--- config.mk ---
export PLATFORM = ihp-sg13g2
export DESIGN_NAME = mac_cluster_sequencer_flat
export DESIGN_NICKNAME = d
export VERILOG_FILES = /design/src/rtl/mac_seq_pkg.sv /design/src/rtl/mac_cluster_sequencer_if.sv /design/src/rtl/mac_seq_beat_counter.sv /design/src/rtl/mac_cluster_sequencer.sv /design/src/flat_wrapper.sv
export SDC_FILE = /design/constraint.sdc
export NUM_CORES = 1
export LEC_CHECK = 0
export BUFFER_PORTS_ARGS = -buffer_cell sg13g2_buf_2
export CORE_ASPECT_RATIO = 0.6
export CORE_UTILIZATION = 42
export DETAILED_ROUTE_END_ITERATION = 12
export PLACE_DENSITY = 0.84
export SLEW_MARGIN = 20
export SYNTH_ARGS = -nofsm -noshare
export SYNTH_HDL_FRONTEND = slang
export SYNTH_SLANG_ARGS = --single-unit
export TNS_END_PERCENT = 100
--- constraint.sdc ---
create_clock -name clk -period 1.2 [get_ports clk]
set_clock_uncertainty 0.15 [all_clocks]
set_input_delay 0.24 -clock clk [delete_from_list [all_inputs] [get_ports clk]]
set_output_delay 0.24 -clock clk [all_outputs]
set_load 0.02 [all_outputs]
--- src/rtl/mac_seq_pkg.sv ---
// Shared types and layout constants for the MAC cluster job sequencer:
// state encoding, cfg word field offsets and operand lane packing.
package mac_seq_pkg;

  localparam int MAC_CONF_WIDTH = 4;
  localparam int MAC_MIN_WIDTH  = 8;
  localparam int MAC_ACC_WIDTH  = 32;
  localparam int CFG_WIDTH      = 4*MAC_ACC_WIDTH + MAC_CONF_WIDTH;
  localparam int CNT_WIDTH      = 16;
  localparam int LATENCY        = 2;
  localparam int OP_WIDTH       = 8*MAC_MIN_WIDTH;
  localparam int RES_WIDTH      = 4*MAC_ACC_WIDTH;
  localparam int DRN_WIDTH      = $clog2(LATENCY+1);

  localparam int CFG_MODE_LSB   = 0;

  typedef enum logic [2:0] {
    ST_IDLE,
    ST_CONFIG,
    ST_RUN,
    ST_DRAIN,
    ST_DONE
  } seq_state_t;

  // cfg word is {init3,init2,init1,init0,mode}
  function automatic int cfg_init_lsb(input int k);
    return MAC_CONF_WIDTH + k*MAC_ACC_WIDTH;
  endfunction

  // operand word is {B3,B2,B1,B0,A3,A2,A1,A0}
  function automatic int op_a_lsb(input int k);
    return k*MAC_MIN_WIDTH;
  endfunction

  function automatic int op_b_lsb(input int k);
    return (4+k)*MAC_MIN_WIDTH;
  endfunction

endpackage

--- src/rtl/mac_cluster_sequencer_if.sv ---
// Job, operand, cluster and result signals of the sequencer; slave is the
// sequencer side, master is the job source / cluster / result sink side.
interface mac_cluster_sequencer_if;
  import mac_seq_pkg::*;

  logic                 job_valid;
  logic                 job_ready;
  logic [CFG_WIDTH-1:0] job_cfg;
  logic [CNT_WIDTH-1:0] job_len;
  logic                 op_valid;
  logic                 op_ready;
  logic [OP_WIDTH-1:0]  op_data;
  logic                 mac_cset;
  logic                 mac_en;
  logic [CFG_WIDTH-1:0] mac_cfg;
  logic [OP_WIDTH-1:0]  mac_ops;
  logic [RES_WIDTH-1:0] mac_out;
  logic                 res_valid;
  logic                 res_ready;
  logic [RES_WIDTH-1:0] res_data;
  logic                 busy;

  modport slave (
    input  job_valid, job_cfg, job_len, op_valid, op_data, mac_out, res_ready,
    output job_ready, op_ready, mac_cset, mac_en, mac_cfg, mac_ops,
           res_valid, res_data, busy
  );

  modport master (
    output job_valid, job_cfg, job_len, op_valid, op_data, mac_out, res_ready,
    input  job_ready, op_ready, mac_cset, mac_en, mac_cfg, mac_ops,
           res_valid, res_data, busy
  );

endinterface

--- src/rtl/mac_seq_beat_counter.sv ---
// Loadable down-counter with zero flag; load wins over decrement, and a
// decrement at zero is ignored so the count never wraps.
module mac_seq_beat_counter #(
  parameter int W = 16
) (
  input  logic         clk,
  input  logic         rst_n,
  input  logic         i_load,
  input  logic [W-1:0] i_load_val,
  input  logic         i_dec,
  output logic [W-1:0] o_cnt,
  output logic         o_zero
);

  logic [W-1:0] r_cnt;

  always_ff @(posedge clk or negedge rst_n) begin
    if (!rst_n) begin
      r_cnt <= '0;
    end else if (i_load) begin
      r_cnt <= i_load_val;
    end else if (i_dec && (r_cnt != '0)) begin
      r_cnt <= r_cnt - W'(1);
    end
  end

  assign o_cnt  = r_cnt;
  assign o_zero = (r_cnt == '0);

endmodule

--- src/rtl/mac_cluster_sequencer.sv ---
// Job sequencer for one mac_cluster: cset, stream len beats, LATENCY-cycle flush, hold result
// until res_ready; job latency 2+len+LATENCY cycles. Optional MAC_SEQ_PERF_EN adds stall/job counters.
module mac_cluster_sequencer
  import mac_seq_pkg::*;
(
  input  logic clk,
  input  logic rst_n,
  mac_cluster_sequencer_if.slave bus
`ifdef MAC_SEQ_PERF_EN
  ,
  output logic [31:0] perf_stall,
  output logic [15:0] perf_jobs
`endif
);

  seq_state_t           r_state;
  logic [CFG_WIDTH-1:0] r_cfg;
  logic [RES_WIDTH-1:0] r_res;
  logic                 r_res_vld;

  logic                 w_idle;
  logic                 w_run;
  logic                 w_drain;
  logic                 w_job_acc;
  logic                 w_beat_acc;
  logic [CNT_WIDTH-1:0] w_beat_cnt;
  logic                 w_beat_zero;
  logic                 w_beat_last;
  logic [DRN_WIDTH-1:0] w_drain_cnt;
  logic                 w_drain_zero;
  logic                 w_drain_last;

  assign w_idle      = rst_n & (r_state == ST_IDLE);
  assign w_run       = (r_state == ST_RUN);
  assign w_drain     = (r_state == ST_DRAIN);
  assign w_job_acc   = w_idle & bus.job_valid;
  assign w_beat_acc  = w_run & bus.op_valid;
  assign w_beat_last = (w_beat_cnt == CNT_WIDTH'(1));
  assign w_drain_last = (w_drain_cnt == DRN_WIDTH'(1));

  mac_seq_beat_counter #(.W(CNT_WIDTH)) u_beat_cnt (
    .clk        (clk),
    .rst_n      (rst_n),
    .i_load     (w_job_acc),
    .i_load_val (bus.job_len),
    .i_dec      (w_beat_acc),
    .o_cnt      (w_beat_cnt),
    .o_zero     (w_beat_zero)
  );

  // Held at LATENCY outside DRAIN so every drain starts from a full count.
  mac_seq_beat_counter #(.W(DRN_WIDTH)) u_drain_cnt (
    .clk        (clk),
    .rst_n      (rst_n),
    .i_load     (!w_drain),
    .i_load_val (DRN_WIDTH'(LATENCY)),
    .i_dec      (w_drain),
    .o_cnt      (w_drain_cnt),
    .o_zero     (w_drain_zero)
  );

  always_ff @(posedge clk or negedge rst_n) begin
    if (!rst_n) begin
      r_state   <= ST_IDLE;
      r_cfg     <= '0;
      r_res     <= '0;
      r_res_vld <= 1'b0;
    end else begin
      case (r_state)
        ST_IDLE: begin
          if (bus.job_valid) begin
            r_cfg   <= bus.job_cfg;
            r_state <= ST_CONFIG;
          end
        end
        ST_CONFIG: r_state <= w_beat_zero ? ST_DRAIN : ST_RUN;
        ST_RUN: begin
          if (bus.op_valid && w_beat_last) r_state <= ST_DRAIN;
        end
        ST_DRAIN: begin
          if (w_drain_last) begin
            r_res     <= bus.mac_out;
            r_res_vld <= 1'b1;
            r_state   <= ST_DONE;
          end
        end
        ST_DONE: begin
          if (bus.res_ready) begin
            r_res_vld <= 1'b0;
            r_state   <= ST_IDLE;
          end
        end
        default: r_state <= ST_IDLE;
      endcase
    end
  end

  assign bus.job_ready = w_idle;
  assign bus.op_ready  = w_run;
  assign bus.mac_cset  = (r_state == ST_CONFIG);
  // Idle RUN cycles freeze the cluster so no bubble enters the accumulators.
  assign bus.mac_en    = (w_run & bus.op_valid) | (w_drain & ~w_drain_zero);
  assign bus.mac_ops   = w_run ? bus.op_data : '0;
  assign bus.mac_cfg   = r_cfg;
  assign bus.res_valid = r_res_vld;
  assign bus.res_data  = r_res;
  assign bus.busy      = (r_state != ST_IDLE);

`ifdef MAC_SEQ_PERF_EN
  logic [31:0] r_perf_stall;
  logic [15:0] r_perf_jobs;
  logic        w_stall_evt;
  logic        w_job_evt;

  assign w_stall_evt = (w_run & ~bus.op_valid) | ((r_state == ST_DONE) & ~bus.res_ready);
  assign w_job_evt   = (r_state == ST_DONE) & bus.res_ready;

  always_ff @(posedge clk or negedge rst_n) begin
    if (!rst_n) begin
      r_perf_stall <= '0;
      r_perf_jobs  <= '0;
    end else begin
      if (w_stall_evt && (r_perf_stall != '1)) r_perf_stall <= r_perf_stall + 32'd1;
      if (w_job_evt && (r_perf_jobs != '1))    r_perf_jobs  <= r_perf_jobs + 16'd1;
    end
  end

  assign perf_stall = r_perf_stall;
  assign perf_jobs  = r_perf_jobs;
`endif

endmodule
--- src/flat_wrapper.sv ---
// flat-port wrapper written by rule: the top's interface ports become plain ports
module mac_cluster_sequencer_flat import mac_seq_pkg::*;
  (clk, rst_n, bus_job_valid, bus_job_cfg, bus_job_len, bus_op_valid, bus_op_data, bus_mac_out, bus_res_ready, bus_job_ready, bus_op_ready, bus_mac_cset, bus_mac_en, bus_mac_cfg, bus_mac_ops, bus_res_valid, bus_res_data, bus_busy);
  mac_cluster_sequencer_if bus_i ();
  input  logic clk;
  input  logic rst_n;
  input wire logic [$bits(bus_i.job_valid)-1:0] bus_job_valid;
  input wire logic [$bits(bus_i.job_cfg)-1:0] bus_job_cfg;
  input wire logic [$bits(bus_i.job_len)-1:0] bus_job_len;
  input wire logic [$bits(bus_i.op_valid)-1:0] bus_op_valid;
  input wire logic [$bits(bus_i.op_data)-1:0] bus_op_data;
  input wire logic [$bits(bus_i.mac_out)-1:0] bus_mac_out;
  input wire logic [$bits(bus_i.res_ready)-1:0] bus_res_ready;
  output wire logic [$bits(bus_i.job_ready)-1:0] bus_job_ready;
  output wire logic [$bits(bus_i.op_ready)-1:0] bus_op_ready;
  output wire logic [$bits(bus_i.mac_cset)-1:0] bus_mac_cset;
  output wire logic [$bits(bus_i.mac_en)-1:0] bus_mac_en;
  output wire logic [$bits(bus_i.mac_cfg)-1:0] bus_mac_cfg;
  output wire logic [$bits(bus_i.mac_ops)-1:0] bus_mac_ops;
  output wire logic [$bits(bus_i.res_valid)-1:0] bus_res_valid;
  output wire logic [$bits(bus_i.res_data)-1:0] bus_res_data;
  output wire logic [$bits(bus_i.busy)-1:0] bus_busy;
  assign bus_i.job_valid = bus_job_valid;
  assign bus_i.job_cfg = bus_job_cfg;
  assign bus_i.job_len = bus_job_len;
  assign bus_i.op_valid = bus_op_valid;
  assign bus_i.op_data = bus_op_data;
  assign bus_i.mac_out = bus_mac_out;
  assign bus_i.res_ready = bus_res_ready;
  assign bus_job_ready = bus_i.job_ready;
  assign bus_op_ready = bus_i.op_ready;
  assign bus_mac_cset = bus_i.mac_cset;
  assign bus_mac_en = bus_i.mac_en;
  assign bus_mac_cfg = bus_i.mac_cfg;
  assign bus_mac_ops = bus_i.mac_ops;
  assign bus_res_valid = bus_i.res_valid;
  assign bus_res_data = bus_i.res_data;
  assign bus_busy = bus_i.busy;
  mac_cluster_sequencer u_core (.clk(clk), .rst_n(rst_n), .bus(bus_i));
endmodule
=== After elaboration in Yosys (flattened, before gate mapping) ===
Index checks and enable logic that the tools add are counted.

* Output and inout port bits: 330
* Word-level logic and storage cells: 54
* Register bits after elaboration: 282
* Input port bits: 345

* Reductions and logical operators: 15
* Add/subtract/negate cells: 2
* Mux-type cells: 14
* Equality and inequality tests: 11
* Bitwise gates (word level): 6

{| class="wikitable"
|+ Operators with widths
! kind !! count
|-
| $mux 64 || 1
|-
| $mux 16 || 2
|-
| $eq 16x1->1 const B || 1
|-
| $logic_not 16->1 || 1
|-
| $reduce_bool 16->1 || 1
|-
| $sub 16x1->16 const B || 1
|-
| $pmux 3 s5 || 1
|-
| $mux 3 || 4
|-
| $eq 3x2->1 const B || 2
|-
| $ne 2x2->1 const B || 3
|-
| $reduce_bool 2->1 || 3
|-
| $and 1x1->1 || 4
|-
| $mux 2 || 2
|-
| $ne 2x1->1 const B || 2
|-
| $reduce_and 2->1 || 2
|-
| $reduce_and 4->1 || 1
|-
| $eq 3x1->1 const B || 1
|-
| $eq 3x3->1 const B || 1
|-
| $logic_and 1x1->1 || 3
|-
| $logic_not 3->1 || 1
|-
| $mux 1 || 3
|-
| $reduce_and 3->1 || 1
|-
| $reduce_bool 3->1 || 1
|-
| $eq 2x1->1 const B || 1
|-
| other kinds (5) || 5
|}

=== Depth between registers and ports, before layout ===
Gate-level depths: netlist of the first run.

* Depth after elaboration: 5
* Gate-level depth with buffers: 9
* Mapped depth without buffers: 5

=== Hierarchy ===
Synthesis of the first run repeated with hierarchy kept, for this count alone.

* Cell total of the unflattened synthesis: 804
* Area, all modules: 21,672.7 um2

{| class="wikitable"
|+ By module, submodules not included
! module !! seq. area each (um2) !! cells an instance !! area each (um2) !! times used
|-
| mac_cluster_sequencer || 12,933.0 || 669 || 19,666.3 || 1
|-
| mac_seq_beat_counter at u_core.u_beat_cnt || 783.8 || 124 || 1,830.5 || 1
|-
| mac_seq_beat_counter at u_core.u_drain_cnt || 98.0 || 11 || 176.0 || 1
|}

=== Least setup slack after synthesis of the first run ===
Ideal clock, no wire load.

* Path type: register -> register
* Start: register u_core.r_state[0]
* End: register u_core.r_cfg[100] (netlist: u_core.bus.mac_cfg[100])
* Stages on the path, launching flop included: 8
* Data required time: 0.928 ns
* Clock period less this slack: 1.314 ns
* Setup time: 0.122 ns
* Data arrival time: 1.042 ns
* Setup slack: -0.114 ns
* Buffers on the path: 4
* Cell sequence: dfrbpq_1 buf_8 nor3_1 and2_1 buf_2 buf_4 buf_2 mux2_1

* Longest elaborated chain between the ends: 2

{| class="wikitable"
|+ RTL lines
! element !! RTL line !! source
|-
| start, declared || mac_cluster_sequencer.sv:16 || <nowiki>seq_state_t r_state;</nowiki>
|-
| start signal, assigned || mac_cluster_sequencer.sv:76 || <nowiki>ST_CONFIG: r_state <= w_beat_zero ? ST_DRAIN : ST_RUN;</nowiki>
|-
| $logic_not 3->1 || mac_cluster_sequencer.sv:69 || <nowiki>case (r_state)</nowiki>
|-
| $reduce_and 2->1 (no line) || - ||
|-
| end signal, assigned || mac_cluster_sequencer.sv:72 || <nowiki>r_cfg <= bus.job_cfg;</nowiki>
|-
| end, declared || mac_cluster_sequencer.sv:17 || <nowiki>logic [CFG_WIDTH-1:0] r_cfg;</nowiki>
|}

No other way between the ends.
A chain may end at the register's enable or synchronous reset.

=== Worst setup path in the final report of the first run ===
* Start: register u_core.r_state[2]
* End: output bus_mac_ops[59]

* Longest elaborated chain between the ends: 2

{| class="wikitable"
|+ RTL lines
! element !! RTL line !! source
|-
| $eq 3x2->1 || mac_cluster_sequencer.sv:34 || <nowiki>assign w_run = (r_state == ST_RUN);</nowiki>
|-
| $mux 64 || mac_cluster_sequencer.sv:103 || <nowiki>assign bus.mac_ops = w_run ? bus.op_data : '0;</nowiki>
|-
| end, declared || flat_wrapper.sv:19 || <nowiki>output wire logic [$bits(bus_i.mac_ops)-1:0] bus_mac_ops;</nowiki>
|}

No other way between the ends.

==> results.sh, run 1 <==
export IMPL_status="finished, violations left"
export IMPL_violations="negative setup slack"
export IMPL_ir_drop_v=0.01954
export IMPL_synth_nets=1121
export IMPL_worstMarginPinSlew_ns=0.2919
export IMPL_synth_seq_cells=282
export IMPL_synth_flop_cell="dfrbpq_1"
export IMPL_drt_wirelength_per_cell_microns=47.53
export IMPL_syn_avg_cell_area_sq_um=26.85
export IMPL_rr_worst_depth=6
export IMPL_instances_no_fill=1888
export IMPL_end_kind="output port"
export IMPL_rsz0062_at_grt="yes"
export IMPL_syn_cell_area_sq_um=20830
export IMPL_path_buf_inv=5
export IMPL_dr_max_layer_used="Metal5"
export IMPL_grt_pass1_vias=11830
export IMPL_dp_worst_setup_slack_ns=-0.3573
export IMPL_clk_path_buf_depth=3
export IMPL_core_sq_um=48830
export IMPL_clockRootBuffer="buf_16"
export IMPL_crit_family="buffers and inverters"
export IMPL_slew_headroom_pct=88.36
export IMPL_dpl_hpwl_microns=51580
export IMPL_grt_pass1_wl_microns=109600
export IMPL_cp_start_kind="flop"
export IMPL_start_util_pct=42.67
export IMPL_drc=0
export IMPL_drive_gt1_share_pct=49.21
export IMPL_num_vias=12090
export IMPL_io_buffers=674
export IMPL_syn_to_final_growth_pct=81.43
export IMPL_path_common_cell="buf_16"
export IMPL_diodes=0
export IMPL_whs_path_depth=2
export IMPL_clock_latency_ns=0.26
export IMPL_power_density_nw_per_um2=1263
export IMPL_first_pass_iters=5
export IMPL_maxCapViolCount=0
export IMPL_clkSlewWorstSetupHoldPaths_ns=0.03
export IMPL_dieArea_sq_um=66930
export IMPL_slowest_delay_ns=0.18
export IMPL_hold_class="in2reg"
export IMPL_worstPathMaxFanout=8
export IMPL_rows=45
export IMPL_setup_viol=346
export IMPL_critPathArrivalTime_ns=1.15
export IMPL_yosys_area_top_type_share_pct=66.31
export IMPL_grt_max_degree=9
export IMPL_yosys_area_top_type="dfrbpq_1"
export IMPL_wl_metal4_microns=6456
export IMPL_tapcell_inserted=0
export IMPL_wl_metal2_microns=47140
export IMPL_slowest_stage="dfrbpq_2"
export IMPL_via_per_inst=6.401
export IMPL_drv_fanout=0
export IMPL_clock_sinks=282
export IMPL_die_x_microns=322.5
export IMPL_path_depth=8
export IMPL_path_cells="nand2b_2 > nor2_2 > buf_8 > buf_16 > buf_16 > buf_16 > and2_2 > buf_8"
export IMPL_drv_slew=0
export IMPL_drt_iter0_drc=1064
export IMPL_final_setup_worst_slack_ns=-0.3366
export IMPL_dp_cells=1587
export IMPL_cp_required_ns=0.81
export IMPL_ys_types=29
export IMPL_yosysWarningCount=1
export IMPL_io_pins=675
export IMPL_die_h_microns=207.5
export IMPL_nets=2230
export IMPL_gp_congestion=0.6416
export IMPL_cts_htree_levels=3
export IMPL_final_period_utilization_pct=128.1
export IMPL_hold_viol_final=0
export IMPL_wl_metal3_microns=36010
export IMPL_drt_wl_total_microns=89740
export IMPL_final_common_cell="buf_2"
export IMPL_ant_nets=0
export IMPL_tritoncts="built"
export IMPL_grt_overflow=0
export IMPL_ys_seq_area_share_pct=66.31
export IMPL_antenna_found_initial=0
export IMPL_finalCriticalPeriod_ns=1.537
export IMPL_track_usage_pct=14.90
export IMPL_numCtsBuffers=45
export IMPL_final_cell_mix="buf_2, dfrbpq_1, mux2_1, dlygate4sd3_1, buf_16"
export IMPL_synthCells=776
export IMPL_leakage_uw=1.249
export IMPL_yosys_top_cells_area="dfrbpq_1, mux2_1, and2_1, buf_4, buf_2"
export IMPL_crit_type="reg2out"
export IMPL_fmax_mhz=650.8
==> worst paths after layout <==
kind	to	slack, ns	start
hold reg to reg	u_core.u_drain_cnt.o_cnt[0]	0.14	u_core.u_drain_cnt.o_cnt[1]
min in group asynchronous	u_core.bus.mac_cfg[34]	0.22	rst_n
hold / removal	u_core.bus.res_data[57]	0.02	bus_mac_out[57]
max in group asynchronous	u_core.bus.mac_cfg[66]	0.02	rst_n
setup reg to reg	u_core.r_state[0]	-0.25	u_core.u_beat_cnt.o_cnt[7]
setup / recovery	bus_mac_ops[59]	-0.34	u_core.r_state[2]
==> logic make-up (layout without fill, tap and decap cells) <==
kind of cell    after synthesis  count (layout)  synth area share (%)
compound gates               33              33                 1.532
mux                         261             261                 22.73
xor+xnor                      6               6                0.4180
simple gates                141             141                 6.253
buf+inv                      53            1165                 2.752
flops                       282             282                 66.31
==> where the power goes <==
part,internal (uW),total (uW),switching (uW)
Sequential,19000,21300,2260
Clock,6060,9230,3170
Combinational,8880,17300,8370
Total,33900,47700,13800
==> synth_stat cells (6+ instances only) <==
cell      instances
a21oi_1          10
and2_1           69
buf_1             9
buf_2            19
buf_4            14
dfrbpq_1        282
inv_1             7
mux2_1          261
nand2_1          18
nor2_1           10
nor3_1           15
o21ai_1          17
xnor2_1           6
==> routing by layer <==
metal / up-vias / global-route usage, %
Metal3: 708 / 22.20
Metal5: - / 0
Metal2: 6204 / 37.99
Metal1: 5160 / -
Metal4: 14 / 1.175
==> through the flow <==
stage / hold slack (ns) / util (%) / setup TNS, ns / total power, uW / instance area, sq um
after floorplan: 0.1235 / - / -5.335 / 27270 / 21180
after global placement: 0.1267 / 58.93 / -20.00 / 33480 / 28770
after detailed placement: 0.1389 / 59.01 / -39.10 / 33860 / 28810
after CTS: 0.00009309 / 72.21 / -39.58 / 44680 / 35260
after global routing: -0.001644 / 77.41 / -69.37 / 48740 / 37800
final: 0.02435 / 77.41 / -50.75 / 47750 / 37800
==> worst register-to-register path, stage delays in order (launching register included) <==
cell and delay [ns]:
dfrbpq_1 0.20, nor4_2 0.26, and3_2 0.24, buf_1 0.10, nand4_1 0.13, and3_1 0.13, nor4_2 0.12
==> layout make-up <==
class | count | area, sq um
clock buffer | 50 | 2268
fill | 1441 | 11030
inverter | 7 | 39.92
multi-input combinational | 441 | 6661
sequential | 282 | 13820
timing repair buffer | 1108 | 15010
==> registers in the layout, summed over array words and instances (netlist names) <==
register / cells
u_core.bus.mac_cfg: 132
u_core.bus.res_data: 128
u_core.u_beat_cnt.o_cnt: 16
u_core.r_state: 3
u_core.u_drain_cnt.o_cnt: 2
u_core.bus.res_valid: 1
==> timing repair <==
item	CTS	global route
pin swaps	51	31
hold endpoints to repair	187	12
setup buffers	17	41
hold buffers	187	12
endpoints found under the setup margin	328	342
resized for setup	112	179
(Power assumes the default switching activity.)
==> inputs of run 2 (changes only) <==
Settings changed: SKIP_LAST_GASP from default to 1.
==> run 2 against run 1 <==
The run still ends with negative setup slack unresolved. Sequential cell count stayed put. Critical path depth is 1 lower. Design area is 0.15% lower. Die area stayed put. Worst hold slack better by 0.00099 ns. First-iteration DRC count is 23% higher. Largest power group unchanged. Clock power is 0.5% higher. Critical path type unchanged.
==> results.sh, run 2 (synthesis results as in run 1) <==
export IMPL_largest_register_ffs=132
export IMPL_rsz0062_at_grt="yes"
export IMPL_crit_type="reg2out"
export IMPL_io_pins=675
export IMPL_grtUsagemetal2_pct=37.96
export IMPL_status="finished, violations left"
export IMPL_worstMarginPinSlew_ns=0.2926
export IMPL_grt_max_degree=9
export IMPL_start_util_pct=42.67
export IMPL_nets=2229
export IMPL_syn_to_final_growth_pct=81.15
export IMPL_slew_headroom_pct=88.33
export IMPL_tapcell_inserted=0
export IMPL_crit_family="buffers and inverters"
export IMPL_slowest_stage="dfrbpq_2"
export IMPL_track_usage_pct=14.89
export IMPL_r2r_slack_ns=-0.20
export IMPL_hold_class="in2reg"
export IMPL_io_buffers=674
export IMPL_grt_pass1_vias=11830
export IMPL_die_x_microns=322.5
export IMPL_clk_path_buf_depth=3
export IMPL_clock_sinks=282
export IMPL_finalCriticalPeriod_ns=1.555
export IMPL_hold_viol_final=0
export IMPL_ir_drop_v=0.01955
export IMPL_leakage_uw=1.253
export IMPL_ant_nets=0
export IMPL_drt_wirelength_per_cell_microns=47.66
export IMPL_final_cell_mix="buf_2, dfrbpq_1, mux2_1, dlygate4sd3_1, buf_16"
export IMPL_clockRootBuffer="buf_16"
export IMPL_num_fill_cells=1438
export IMPL_antenna_found_initial=0
export IMPL_die_h_microns=207.5
export IMPL_slowest_delay_ns=0.18
export IMPL_drt_iter0_drc=1310
export IMPL_path_cells="nand2b_2 > nor2_2 > buf_8 > buf_2 > buf_2 > and2_2 > buf_8"
export IMPL_final_setup_worst_slack_ns=-0.3551
export IMPL_gr_max_usage_layer="Metal2"
export IMPL_grtUsagemetal3_pct=22.21
export IMPL_drt_wl_total_microns=89940
export IMPL_grtUsagemetal4_pct=1.175
export IMPL_power_density_nw_per_um2=1265
export IMPL_p_total_uw=47760
export IMPL_rows=45
export IMPL_drc=0
export IMPL_utilization_pct=77.29
export IMPL_dpl_hpwl_microns=51580
export IMPL_final_period_utilization_pct=129.6
export IMPL_final_common_cell="buf_2"
export IMPL_dieArea_sq_um=66930
export IMPL_fmax_mhz=643.1
export IMPL_tritoncts="built"
export IMPL_num_vias=12230
export IMPL_numCtsBuffers=45
export IMPL_drv_slew=0
export IMPL_cp_start_kind="flop"
export IMPL_gp_congestion=0.6416
export IMPL_cts_htree_levels=3
export IMPL_path_buf_inv=4
export IMPL_first_pass_iters=5
export IMPL_clkSlewWorstSetupHoldPaths_ns=0.03
export IMPL_core_sq_um=48830
export IMPL_maxCapViolCount=0
export IMPL_clock_latency_ns=0.26
export IMPL_drv_fanout=0
export IMPL_grt_pass1_wl_microns=109600
export IMPL_drive_gt1_share_pct=48.91
export IMPL_critPathArrivalTime_ns=1.17
export IMPL_cp_required_ns=0.81
export IMPL_end_kind="output port"
export IMPL_violations="negative setup slack"
export IMPL_worstPathMaxFanout=6
export IMPL_via_per_inst=6.480
export IMPL_grt_overflow=0
export IMPL_diodes=0
export IMPL_setup_viol=346
==> run 2: changes by cell type in the layout (fill, tap and decap cells not counted), sizes merged <==
cell  previous run  this run
buf            959       958
==> run 2: worst register-to-register path, stage delays in order (launching register included) <==
cell      delay [ns]
dfrbpq_1        0.19
nor4_2          0.24
and3_2          0.23
buf_1           0.08
nand4_1         0.13
and3_1          0.13
nor4_2          0.12
==> run 2: final timing paths <==
check | start | endpoint | cells after the start
max in group asynchronous | rst_n | u_core.bus.mac_cfg[66] | 5
min in group asynchronous | rst_n | u_core.bus.mac_cfg[34] | 2
min | bus_mac_out[64] | u_core.bus.res_data[64] | 2
max | u_core.r_state[2] | bus_mac_ops[63] | 7
min reg2reg | u_core.u_drain_cnt.o_cnt[1] | u_core.u_drain_cnt.o_cnt[0] | 2
max reg2reg | u_core.u_beat_cnt.o_cnt[7] | u_core.r_state[0] | 6
==> run 2: metrics by stage <==
stage | cell area (sq um) | TNS [ns] | setup slack, ns | std cells | hold slack (ns)
finish | 37740 | -50.33 | -0.3551 | 1887 | 0.02533
global placement | 28770 | -20.00 | -0.1266 | 1582 | 0.1267
CTS | 35240 | -39.59 | -0.3463 | 1840 | 0.00009309
floorplan | 21180 | -5.335 | -0.03419 | 776 | 0.1235
detailed placement | 28810 | -39.10 | -0.3573 | 1587 | 0.1389
global route | 37740 | -68.94 | -0.4076 | 1887 | -0.005350
==> run 2: power breakdown <==
part           switching (uW)  internal (uW)
clock network            3220           6060
registers                2240          19000
logic                    8380           8860
==> run 2: final cells by class <==
cell class | count | area [sq um] | share of cell area [%]
clock buffers | 50 | 2268 | 6.010
inverters | 7 | 39.92 | 0.1058
multi-input cells | 441 | 6650 | 17.62
flip-flops and latches | 282 | 13820 | 36.63
repair buffers | 1107 | 14960 | 39.64
==> run 2: per-layer routing <==
metal	routed length [microns]	vias up
Metal4	7423	16
Metal3	36000	787
Metal1	-	5162
Metal2	46370	6263
Metal5	150	-
==> run 2: what timing repair did <==
action,in CTS,in global routing
setup buffers,17,40
endpoints found under the hold margin,187,12
hold buffers,187,12
resized for setup,111,171
endpoints found under the setup margin,328,342
pin swaps,51,31
